<file path="config.mk">
export PLATFORM = asap7
export DESIGN_NAME = config_loader
export DESIGN_NICKNAME = d
export VERILOG_FILES = /design/src/rtl/config_loader_pkg.sv /design/src/rtl/config_word_serializer.sv /design/src/rtl/config_loader.sv
export SDC_FILE = /design/constraint.sdc
export NUM_CORES = 1
export LEC_CHECK = 0
export ABC_AREA = 1
export BUFFER_PORTS_ARGS = -buffer_cell BUFx2_ASAP7_75t_R
export CELL_PAD_IN_SITES_DETAIL_PLACEMENT = 2
export CELL_PAD_IN_SITES_GLOBAL_PLACEMENT = 2
export CORE_MARGIN = 0.5
export CORE_UTILIZATION = 30
export CORNER = TC
export DETAILED_ROUTE_END_ITERATION = 6
export PLACE_DENSITY_LB_ADDON = 0.1
export SKIP_LAST_GASP = 1
export SLEW_MARGIN = 20
export SYNTH_ARGS = -nofsm -noshare
export SYNTH_HDL_FRONTEND = slang
export SYNTH_SLANG_ARGS = --single-unit
</file>
<file path="constraint.sdc">
# times in ps, capacitances in fF
create_clock -name clock -period 710 [get_ports clock]
set_clock_uncertainty 20 [all_clocks]
set_input_delay 71 -clock clock [delete_from_list [all_inputs] [get_ports clock]]
set_output_delay 71 -clock clock [all_outputs]
set_load 2 [all_outputs]
</file>
<file path="src/rtl/config_loader_pkg.sv">
// Shared types and default sizing for the fabric configuration loader.
package config_loader_pkg;

    typedef enum logic [1:0] {
        IDLE,
        CLEAR,
        LOAD,
        DONE
    } loader_state_t;

    localparam int DEF_WORD_WIDTH   = 8;
    localparam int DEF_CHAIN_LENGTH = 2304;
    localparam int DEF_CLEAR_CYCLES = 2;

endpackage

</file>
<file path="src/rtl/config_word_serializer.sv">
// PISO holding register: a loaded word leaves MSB first, one bit per advance.
// Latency: loaded MSB visible the cycle after load; no backpressure, the owner gates load/advance.
module config_word_serializer
    import config_loader_pkg::*;
#(
    parameter int WORD_WIDTH = DEF_WORD_WIDTH,
    localparam int CW = $clog2(WORD_WIDTH + 1)
) (
    input  logic                  clock,
    input  logic                  nreset,
    input  logic                  clear,
    input  logic                  load,
    input  logic                  advance,
    input  logic [WORD_WIDTH-1:0] word,
    output logic                  bit_out,
    output logic                  empty,
    output logic                  last,
    output logic [CW-1:0]         count
);

    logic [WORD_WIDTH-1:0] shreg;

    always_ff @(posedge clock or negedge nreset) begin
        if (!nreset) begin
            shreg <= '0;
            count <= '0;
        end else if (clear) begin
            count <= '0;
        end else if (load) begin
            shreg <= word;
            count <= CW'(WORD_WIDTH);
        end else if (advance && !empty) begin
            // Leaving the last bit in place keeps the serial output steady while starved.
            if (!last) shreg <= shreg << 1;
            count <= count - CW'(1);
        end
    end

    assign bit_out = shreg[WORD_WIDTH-1];
    assign empty   = (count == '0);
    assign last    = (count == CW'(1));

endmodule

</file>
<file path="src/rtl/config_loader.sv">
// Clears the tile config chain, then serializes bitstream words into it and raises fabric_enable.
// Latency: word bits shift the cycle after acceptance; backpressure via word_ready, underflow just pauses.
module config_loader
    import config_loader_pkg::*;
#(
    parameter int WORD_WIDTH   = DEF_WORD_WIDTH,
    parameter int CHAIN_LENGTH = DEF_CHAIN_LENGTH,
    parameter int CLEAR_CYCLES = DEF_CLEAR_CYCLES
) (
    input  logic                  clock,
    input  logic                  nreset,
    input  logic                  start,
    input  logic [WORD_WIDTH-1:0] word_in,
    input  logic                  word_valid,
    output logic                  word_ready,
    output logic                  config_out,
    output logic                  config_enable,
    output logic                  config_nreset,
    output logic                  busy,
    output logic                  done,
    output logic                  fabric_enable
);

    localparam int BW  = $clog2(CHAIN_LENGTH + 1);
    localparam int CCW = $clog2(CLEAR_CYCLES + 1);
    localparam int CW  = $clog2(WORD_WIDTH + 1);
    localparam logic [BW-1:0]  LAST_BIT    = BW'(CHAIN_LENGTH - 1);
    localparam logic [CCW-1:0] CLEAR_LAST  = CCW'(CLEAR_CYCLES - 1);
    localparam logic [31:0]    CHAIN_LEN32 = CHAIN_LENGTH;

    loader_state_t  state;
    logic [BW-1:0]  bits_shifted;
    logic [CCW-1:0] clear_cnt;
    logic [CW-1:0]  ser_count;
    logic           ser_empty;
    logic           ser_last;
    logic           ser_clear;
    logic           accept;
    logic           finishing;
    logic [31:0]    committed_end;

    // Shifted bits plus those still held must stay short of the chain before taking another word.
    assign committed_end = 32'(bits_shifted) + 32'(ser_count);
    assign word_ready    = (state == LOAD) && (ser_empty || ser_last) && (committed_end < CHAIN_LEN32);
    assign accept        = word_valid && word_ready;
    assign finishing     = (state == LOAD) && config_enable && (bits_shifted == LAST_BIT);
    assign ser_clear     = (state == CLEAR) || finishing;
    assign fabric_enable = done;

    config_word_serializer #(
        .WORD_WIDTH (WORD_WIDTH)
    ) u_serializer (
        .clock   (clock),
        .nreset  (nreset),
        .clear   (ser_clear),
        .load    (accept),
        .advance (state == LOAD),
        .word    (word_in),
        .bit_out (config_out),
        .empty   (ser_empty),
        .last    (ser_last),
        .count   (ser_count)
    );

    always_ff @(posedge clock or negedge nreset) begin
        if (!nreset) begin
            state         <= IDLE;
            bits_shifted  <= '0;
            clear_cnt     <= '0;
            config_enable <= 1'b0;
            config_nreset <= 1'b0;
            busy          <= 1'b0;
            done          <= 1'b0;
        end else begin
            case (state)
                IDLE, DONE: begin
                    config_nreset <= 1'b1;
                    if (start) begin
                        state         <= CLEAR;
                        config_nreset <= 1'b0;
                        busy          <= 1'b1;
                        done          <= 1'b0;
                        clear_cnt     <= '0;
                    end
                end
                CLEAR: begin
                    bits_shifted <= '0;
                    if (clear_cnt == CLEAR_LAST) begin
                        state         <= LOAD;
                        config_nreset <= 1'b1;
                    end else begin
                        clear_cnt <= clear_cnt + CCW'(1);
                    end
                end
                LOAD: begin
                    if (config_enable) bits_shifted <= bits_shifted + BW'(1);
                    if (finishing) begin
                        state         <= DONE;
                        config_enable <= 1'b0;
                        busy          <= 1'b0;
                        done          <= 1'b1;
                    end else begin
                        config_enable <= accept || (!ser_empty && !ser_last);
                    end
                end
                default: state <= IDLE;
            endcase
        end
    end

endmodule

</file>
==> results.yml, run 1 <==
final_layout:
  multi_input_area_um2: 16.78
  antenna_cells: 0
  area_growth_syn_to_layout_pct: 14.64
  nNetsFinal: 311
  fill_cells: 659
  drive_gt1_share_pct: 16.00
  seq_area_um2: 12.13
synthesis:
  synth_top_flop_cell: "DFFASRHQNx1"
  synth_area_leaders: "DFFASRHQNx1, OAI21x1, INVx1"
  synth_seq_cells: 32
  synth_warnings: 1
  synthArstFlopShare_pct: 100.0
  netlist_area_um2: 32.18
  synthCells: 251
  avgSynthCellArea_um2: 0.1282
  yosysMostFrequentCell: "INVx1"
  synth_top_area_cell: "DFFASRHQNx1"
  ys_top_cells_by_count: "INVx1, OAI21x1, DFFASRHQNx1"
  synth_cell_types: 29
  synth_top_area_share_pct: 37.70
  ys_seq_area_share_pct: 37.70
sta:
  layout_min_cycle_time_ps: 479.0
  period_share_pct: 67.47
  max_freq_mhz: 2088
  worst_pin_slew_ps: 143.2
  hold_violations: 0
  slew_violations: 0
  rsz0062_at_grt: "false"
  slew-limit-headroom_pct: 55.24
  finalSetupTns_ps: 0
  finalSetupViolCount: 0
  holdWs_ps: 16.58
run_status:
  outcome: "completed"
critical_path:
  slowest_delay_ps: 89
  worstPathCellList: "NOR2x1, AND3x1, AND2x2, NAND2x2, XOR2x1, AOI21x1, BUFx2"
  crit_path_end_kind: "output port"
  crit_family: "simple AND/OR/NAND/NOR gates"
  critPathKind: "reg -> out"
  required_ps: 619
  path_buf_inv: 1
  arrival_ps: 388
  cp-start-kind: "flop"
  crit_fanout: 9
  worst_path_max_delay_cell: "DFFASRHQNx1"
pwr:
  power.switching_mw: 0.1283
  swShare_pct: 47.08
  p_leak_nw: 24.37
  power.total_mw: 0.2726
  clkPwrFrac_pct: 12.6
  power_frac_seq_pct: 33.9
  power_density_nw_per_um2: 7390
  ir_drop_v: 0.002057
  share_comb_of_total_power_pct: 53.4
  p_int_mw: 0.1442
clock_tree:
  ctsResizeCount: 0
  clock_sinks: 32
  cts_tree: "built"
  clock_latency_ps: 54
  ctsRootBufferMaster: "BUFx2"
  clock_path_buffers: 2
  postCtsSetupRepairBufs: 0
  numCtsBuffers: 5
  cts_hold_buffers: 0
  htreeDepth: 2
  cts.clk_slew.worst_paths_ps: 35
detailed_routing:
  via_per_inst: 5.713
  vias: 2148
  wirelength_um: 665
  dr.pass1.iters: 3
  drc: 0
  wl_per_cell_um: 1.769
  ant_nets: 0
  drtIter0Drc: 36
die:
  die_w_um: 11.36
  design.core.area_um2: 105.8
  die_area_um2: 129.0
  num_rows: 38
  die_h_um: 11.36
  io_pins: 19
  start_util_pct: 30.41
global_route:
  grt_usage_pct: 7.011
  grt_max_degree: 33
  grt_pass1_vias: 2262
  grt_pass1_wl_mm: 1.091
  grt-ovfl-total: 0
min_path:
  hold_class: "in -> async"
placed_design:
  gp_congestion: 0.5229
  io_buffers: 18
  dp.final_hpwl_um: 516.8
run:
  cap_violations: 0
through the flow:
| step | cells | setup slack, ps | utilization [%] | cell area [µm²] |
|---|---|---|---|---|
| floorplan | 282 | 325.2 | - | 33.53 |
| global route | 376 | 211.3 | 34.86 | 36.89 |
| global placement | 368 | 285.1 | 34.18 | 36.17 |
| CTS | 376 | 226.0 | 34.86 | 36.89 |
| finish | 376 | 231.0 | 34.86 | 36.89 |
| detailed placement | 368 | 280.8 | 34.18 | 36.17 |
cell type report:
type	instances	area share [%]
Clock buffer	7	1.739
Inverter	53	6.324
Tie cell	32	3.794
Clock inverter	1	0.1976
Sequential cell	32	32.89
Tap cell	76	6.008
Timing Repair Buffer	18	3.557
Multi-Input combinational cell	157	45.49
cell usage in the layout, fill, tap and decap left out:
cell type    synthesis  final
OA21x2               6      6
OR5x1                1      1
NAND2x2              2      2
AND2x2               7      7
OAI21x1             36     36
AOI21x1              7      7
OA211x2              2      2
INVx2                1      1
DFFASRHQNx1         32     32
NAND2x1             26     26
AOI211x1             2      2
NOR2x2               1      1
XOR2x2               1      1
OR3x1                5      5
XNOR2x2              2      2
BUFx10               1      1
INVx3                0      1
NAND3x1             10     10
TIEHIx1              1     32
AO22x1               2      2
AND3x1              16     16
OR4x1                2      2
AND4x1               2      2
BUFx2                3     24
XOR2x1               2      2
AO21x1               5      5
NOR2x1              20     20
INVx1               52     52
registers in the layout, summed over array words and instances, names as in the netlist:
name / cells
config_enable: 1
bits_shifted: 12
u_serializer.count: 4
clear_cnt: 2
config_nreset: 1
busy: 1
state: 2
done: 1
u_serializer.shreg: 8
routing by layer:
metal / vias to the layer above / track usage [%] / routed length (µm)
M1: 859 / - / -
M2: 1233 / 15.91 / 292
M3: 42 / 14.71 / 340
M4: 14 / 1.663 / 20
M5: 0 / 1.784 / 12
M6: 0 / 0 / 0
M7: - / 0 / 0
worst paths after layout:
path | start | endpoint | slack (ps) | depth (start not counted)
worst max-delay path | bits_shifted[8]$_DFFE_PN0P_ | word_ready | 231 | 7
worst min-delay path | nreset | bits_shifted[0]$_DFFE_PN0P_ | 17 | 1
worst max register to register | u_serializer.count[3]$_DFFE_PN0P_ | u_serializer.shreg[0]$_DFFE_PN0P_ | 281 | 9
worst min register to register | busy$_DFFE_PN0P_ | busy$_DFFE_PN0P_ | 36 | 1
max in group asynchronous | nreset | bits_shifted[11]$_DFFE_PN0P_ | 619 | 1
min in group clock | word_in[0] | u_serializer.shreg[0]$_DFFE_PN0P_ | 31 | 4
cell families after synthesis:
| logic type | share of synthesized area [%] |
|---|---|
| and+or+nand+nor | 28.09 |
| buffers and inverters | 10.01 |
| AOI/OAI and AO/OA | 21.48 |
| DFF | 37.70 |
| xor gates and xnor gates | 2.583 |
| other | 0.1359 |
power by group through the flow:
stage / logic [mW] / registers, mW / clock network (mW)
after floorplan: 0.139 / 0.0881 / 0
after global placement: 0.147 / 0.0946 / 0
after detailed placement: 0.148 / 0.0947 / 0
after CTS: 0.148 / 0.0930 / 0.0357
after global routing: 0.156 / 0.0946 / 0.0374
final: 0.146 / 0.0925 / 0.0344
Note: power is estimated with default switching activity, not from simulation.
==> run 2: changes to the inputs <==
Clock period 710 ps to 450 ps, I/O delays scaled along.
==> run 2 against run 1 <==
  * Total power increased by 64%
  * Non-clock buffer count increased by 11
  * Largest cell class unchanged
  * Sequential power increased by 55%
  * Global-route usage decreased by 0.066 points
  * Count of clock-buffer cells in the layout unchanged
==> results.yml, run 2 (same netlist as run 1, synthesis figures left out) <==
pwr:
  power.total_mw: 0.4468
  p_leak_nw: 26.08
  ir_drop_v: 0.003265
  power_density_nw_per_um2: 11770
detailed_routing:
  dr.pass1.iters: 2
  ant_nets: 0
  vias: 2241
  drtIter0Drc: 17
  wl_per_cell_um: 1.726
  wirelength_um: 668
  via_per_inst: 5.791
  drc: 0
placed_design:
  gp_congestion: 0.5224
  dp_cells: 373
  post_dp_cell_area_um2: 36.61
  place_ws_ps: 41.67
  io_buffers: 18
  dp.final_hpwl_um: 521.2
clock_tree:
  clock_latency_ps: 53
  ctsResizeCount: 0
  ctsRootBufferMaster: "BUFx2"
  htreeDepth: 2
  numCtsBuffers: 5
  cts.clk_slew.worst_paths_ps: 34
  clock_sinks: 32
  clock_path_buffers: 2
  cts_tree: "built"
die:
  start_util_pct: 30.41
  design.core.area_um2: 105.8
  die_area_um2: 129.0
  num_rows: 38
  io_pins: 19
  die_w_um: 11.36
  die_h_um: 11.36
final_layout:
  layout_common_cells: "INVx1, OAI21x1, DFFASRHQNx1, TIEHIx1, NAND2x1"
  drive_gt1_share_pct: 18.97
  largest_reg_flops: 12
  nNetsFinal: 322
  final_common_cell: "INVx1"
  area_growth_syn_to_layout_pct: 17.94
  top_register: "bits_shifted"
  antenna_cells: 0
  stdcell_count: 387
  reg_top3: "bits_shifted (12), u_serializer.shreg (8), u_serializer.count (4)"
  fin_util_pct: 35.86
  design_area_um2: 37.95
sta:
  holdWs_ps: 6.284
  period_share_pct: 96.20
  layout_min_cycle_time_ps: 432.9
  slew_violations: 0
  worst_pin_slew_ps: 147.9
  slew-limit-headroom_pct: 53.79
  finalSetupTns_ps: 0
  finalSetupViolCount: 0
  setup_slack_ps: 17.11
  hold_violations: 0
  max_freq_mhz: 2310
min_path:
  hold_class: "in -> reg"
global_route:
  grt_usage_pct: 6.945
  grt_pass1_wl_mm: 1.079
  grt-ovfl-total: 0
  grt_pass1_vias: 2212
  grt_max_degree: 33
run_status:
  outcome: "completed"
critical_path:
  crit_fanout: 8
  arrival_ps: 368
  critPathKind: "reg -> out"
  crit_path_end_kind: "output port"
  required_ps: 385
  cp-start-kind: "flop"
run:
  cap_violations: 0
run 2: layout make-up:
class / count / area, µm²
clock inverter: 1 / 0.07290
fill: 646 / 67.87
sequential: 32 / 12.13
clock buffer: 7 / 0.7144
tie: 32 / 1.400
timing repair buffer: 29 / 2.304
multi-input combinational: 157 / 16.78
inverter: 53 / 2.333
tap: 76 / 2.216
run 2: where the power goes:
part	leakage, nW	internal, mW	switching [mW]
sequential	5.52	0.113	0.0300
clock	0.895	0.0270	0.0309
combinational	19.7	0.101	0.145
run 2: final timing paths:
path | start | endpoint | slack, ps | depth (start not counted)
max | bits_shifted[3]$_DFFE_PN0P_ | word_ready | 17 | 10
min | word_in[3] | u_serializer.shreg[3]$_DFFE_PN0P_ | 6 | 5
max reg2reg | bits_shifted[3]$_DFFE_PN0P_ | config_enable$_DFFE_PN0P_ | 43 | 10
min reg2reg | busy$_DFFE_PN0P_ | busy$_DFFE_PN0P_ | 36 | 1
max in group asynchronous | nreset | bits_shifted[11]$_DFFE_PN0P_ | 367 | 2
min in group asynchronous | nreset | bits_shifted[1]$_DFFE_PN0P_ | 10 | 2
run 2: critical path, stage by stage, from the launching register on:
cell	delay (ps)
DFFASRHQNx1	89
BUFx3	32
XNOR2x2	30
NOR2x1	12
AOI21x1	24
NOR2x1	17
OAI21x1	16
NAND2x1	12
AOI21x1	17
BUFx3	34
BUFx2	29
run 2: per-layer routing:
| layer | global-route usage [%] | vias to the layer above | routed length [µm] |
|---|---|---|---|
| M1 | - | 880 | - |
| M2 | 15.76 | 1303 | 300 |
| M3 | 14.47 | 45 | 337 |
| M4 | 1.823 | 13 | 19 |
| M5 | 1.751 | 0 | 11 |
| M6 | 0 | 0 | 0 |
| M7 | 0 | - | 0 |
run 2: timing repair:
action / CTS / global route
hold endpoints to repair: 32 / 1
endpoints found under the setup margin: 0 / 1
setup buffers: 0 / 4
hold buffers: 1 / 1
==> run 3: changes to the inputs <==
Settings changed: CORE_UTILIZATION 30 to 40.
==> run 3 against run 2 <==
  * Global-route usage up 1.9 points
  * Sequential share of layout area up 0.52 points
  * Total power down 1.3%
  * Fmax about the same
  * Highest routed layer unchanged
  * Count of clock-buffer cells in the layout up 1
  * Critical endpoint unchanged
  * Worst hold slack better by 2.9 ps
  * Clock power down 8.6%
  * Flip-flop and latch count unchanged
  * First-iteration DRC count up 130%
==> results.yml, run 3 (same netlist as run 1, synthesis figures left out) <==
clock_tree:
  ctsRootBufferMaster: "BUFx2"
  cts.clk_slew.worst_paths_ps: 31
  htreeDepth: 2
  cts_tree: "built"
  clock_latency_ps: 52
  clock_sinks: 32
  clock_path_buffers: 2
  numCtsBuffers: 5
  ctsResizeCount: 0
global_route:
  grt_usage_pct: 8.894
  grt_max_degree: 33
  grt_pass1_vias: 2299
  grt-ovfl-total: 0
  grt_pass1_wl_mm: 1.100
die:
  num_rows: 33
  die_w_um: 9.969
  start_util_pct: 40.53
  die_h_um: 9.969
  io_pins: 19
  design.core.area_um2: 79.39
  die_area_um2: 99.38
critical_path:
  startpoint: "u_serializer.count[3]$_DFFE_PN0P_"
  arrival_ps: 368
  slowest_delay_ps: 88
  required_ps: 385
  r2r-end: "config_enable$_DFFE_PN0P_"
  crit_fanout: 8
  crit_path_end_kind: "output port"
  cp-endpoint: "word_ready"
  reg2regPathDepth: 10
  worst_path_max_delay_cell: "DFFASRHQNx1"
  worstPathCellList: "XOR2x1, NAND2x1, OAI21x1, NAND2x2, XOR2x1, AOI21x1, BUFx3, BUFx2"
  crit_top_cell: "XOR2x1"
  cp-start-kind: "flop"
  r2r_slack_ps: 44
  r2r_start: "u_serializer.count[3]$_DFFE_PN0P_"
  critPathKind: "reg -> out"
sta:
  holdWs_ps: 9.180
  finalSetupTns_ps: 0
  layout_min_cycle_time_ps: 432.9
  finalSetupViolCount: 0
  worst_pin_slew_ps: 146.4
  hold_violations: 0
  slew_violations: 0
  rsz0062_at_grt: "false"
  period_share_pct: 96.20
  slew-limit-headroom_pct: 54.26
  max_freq_mhz: 2310
detailed_routing:
  wirelength_um: 673
  m2Wirelength_um: 276
  wl_m3_um: 356
  wl_m4_um: 27
  vias: 2249
  dr.pass1.iters: 2
  via_per_inst: 5.997
  wl_per_cell_um: 1.795
  ant_nets: 0
  drtIter0Drc: 39
  drc: 0
final_layout:
  fin_util_pct: 47.03
  nNetsFinal: 320
  reg_top3: "bits_shifted (12), u_serializer.shreg (8), u_serializer.count (4)"
  area_growth_syn_to_layout_pct: 16.04
  antenna_cells: 0
  drive_gt1_share_pct: 18.45
  fill_cells: 553
  layout_common_cells: "INVx1, OAI21x1, DFFASRHQNx1, TIEHIx1"
  final_common_cell: "INVx1"
  largest_reg_flops: 12
  top_register: "bits_shifted"
pwr:
  p_leak_nw: 25.53
  ir_drop_v: 0.002401
  power_density_nw_per_um2: 11810
run_status:
  outcome: "completed"
placed_design:
  gp_congestion: 0.5457
  io_buffers: 18
  dp.final_hpwl_um: 529.8
min_path:
  hold_class: "in -> reg"
  min_path_cells: 4
run:
  cap_violations: 0
[run 3: changes by cell type in the layout (fill, tap and decap cells not counted), sizes merged]
cell and delta:
INV -1, BUF -1
[run 3: worst min-delay path by stage]
stage / startpoint / to / slack (ps)
2_1_floorplan: nreset / bits_shifted[0]$_DFFE_PN0P_ / 4
6_report: word_in[0] / u_serializer.shreg[0]$_DFFE_PN0P_ / 9
4_1_cts: word_in[6] / u_serializer.shreg[6]$_DFFE_PN0P_ / 7
3_5_place_dp: done$_DFFE_PN0P_ / done$_DFFE_PN0P_ / 38
3_3_place_gp: busy$_DFFE_PN0P_ / busy$_DFFE_PN0P_ / 38
5_1_grt: word_in[6] / u_serializer.shreg[6]$_DFFE_PN0P_ / 6
[run 3: where the power goes]
| part | internal [mW] | switching (mW) | leakage (nW) |
|---|---|---|---|
| combinational | 0.0996 | 0.143 | 19.3 |
| clock | 0.0231 | 0.0298 | 0.716 |
| sequential | 0.113 | 0.0330 | 5.52 |
[run 3: area by class of cell]
class	instances	area, µm²	share of cell area (%)
flip-flops and latches	32	12.13	32.49
clock buffers	8	0.6853	1.835
tie cells	32	1.400	3.749
well taps	66	1.925	5.154
inverters	53	2.333	6.248
repair buffers	27	2.085	5.584
multi-input cells	157	16.78	44.94
[run 3: critical path, delay by kind of cell (launching register included)]
kind            cells  cell delay [ps]
xor+xnor            2               70
simple gates        2               46
compound gates      2               46
buf+inv             2               63
flops               1               88
[run 3: stage by stage]
stage	instances	setup slack (ps)	total power, mW	area [µm²]
after floorplan	282	65.22	0.3585	33.53
after global placement	362	48.57	0.3826	36.23
after detailed placement	362	41.14	0.3853	36.23
after CTS	371	8.929	0.4370	36.99
after global routing	375	0.06370	0.4611	37.34
final	375	17.08	0.4410	37.34
[run 3: timing repair]
| action | 4_1_cts | 5_1_grt |
|---|---|---|
| setup endpoints to repair | 0 | 1 |
| setup buffers | 0 | 4 |
| hold buffers | 1 | 0 |
| endpoints found under the hold margin | 32 | 0 |
[run 3: metal layers]
layer	share of wire, %	vias up	GRT usage, %
M7	0	-	0
M6	0	0	0
M5	1.6	0	1.881
M4	4.0	18	1.853
M3	53	73	19.21
M2	41	1281	20.03
M1	-	877	-
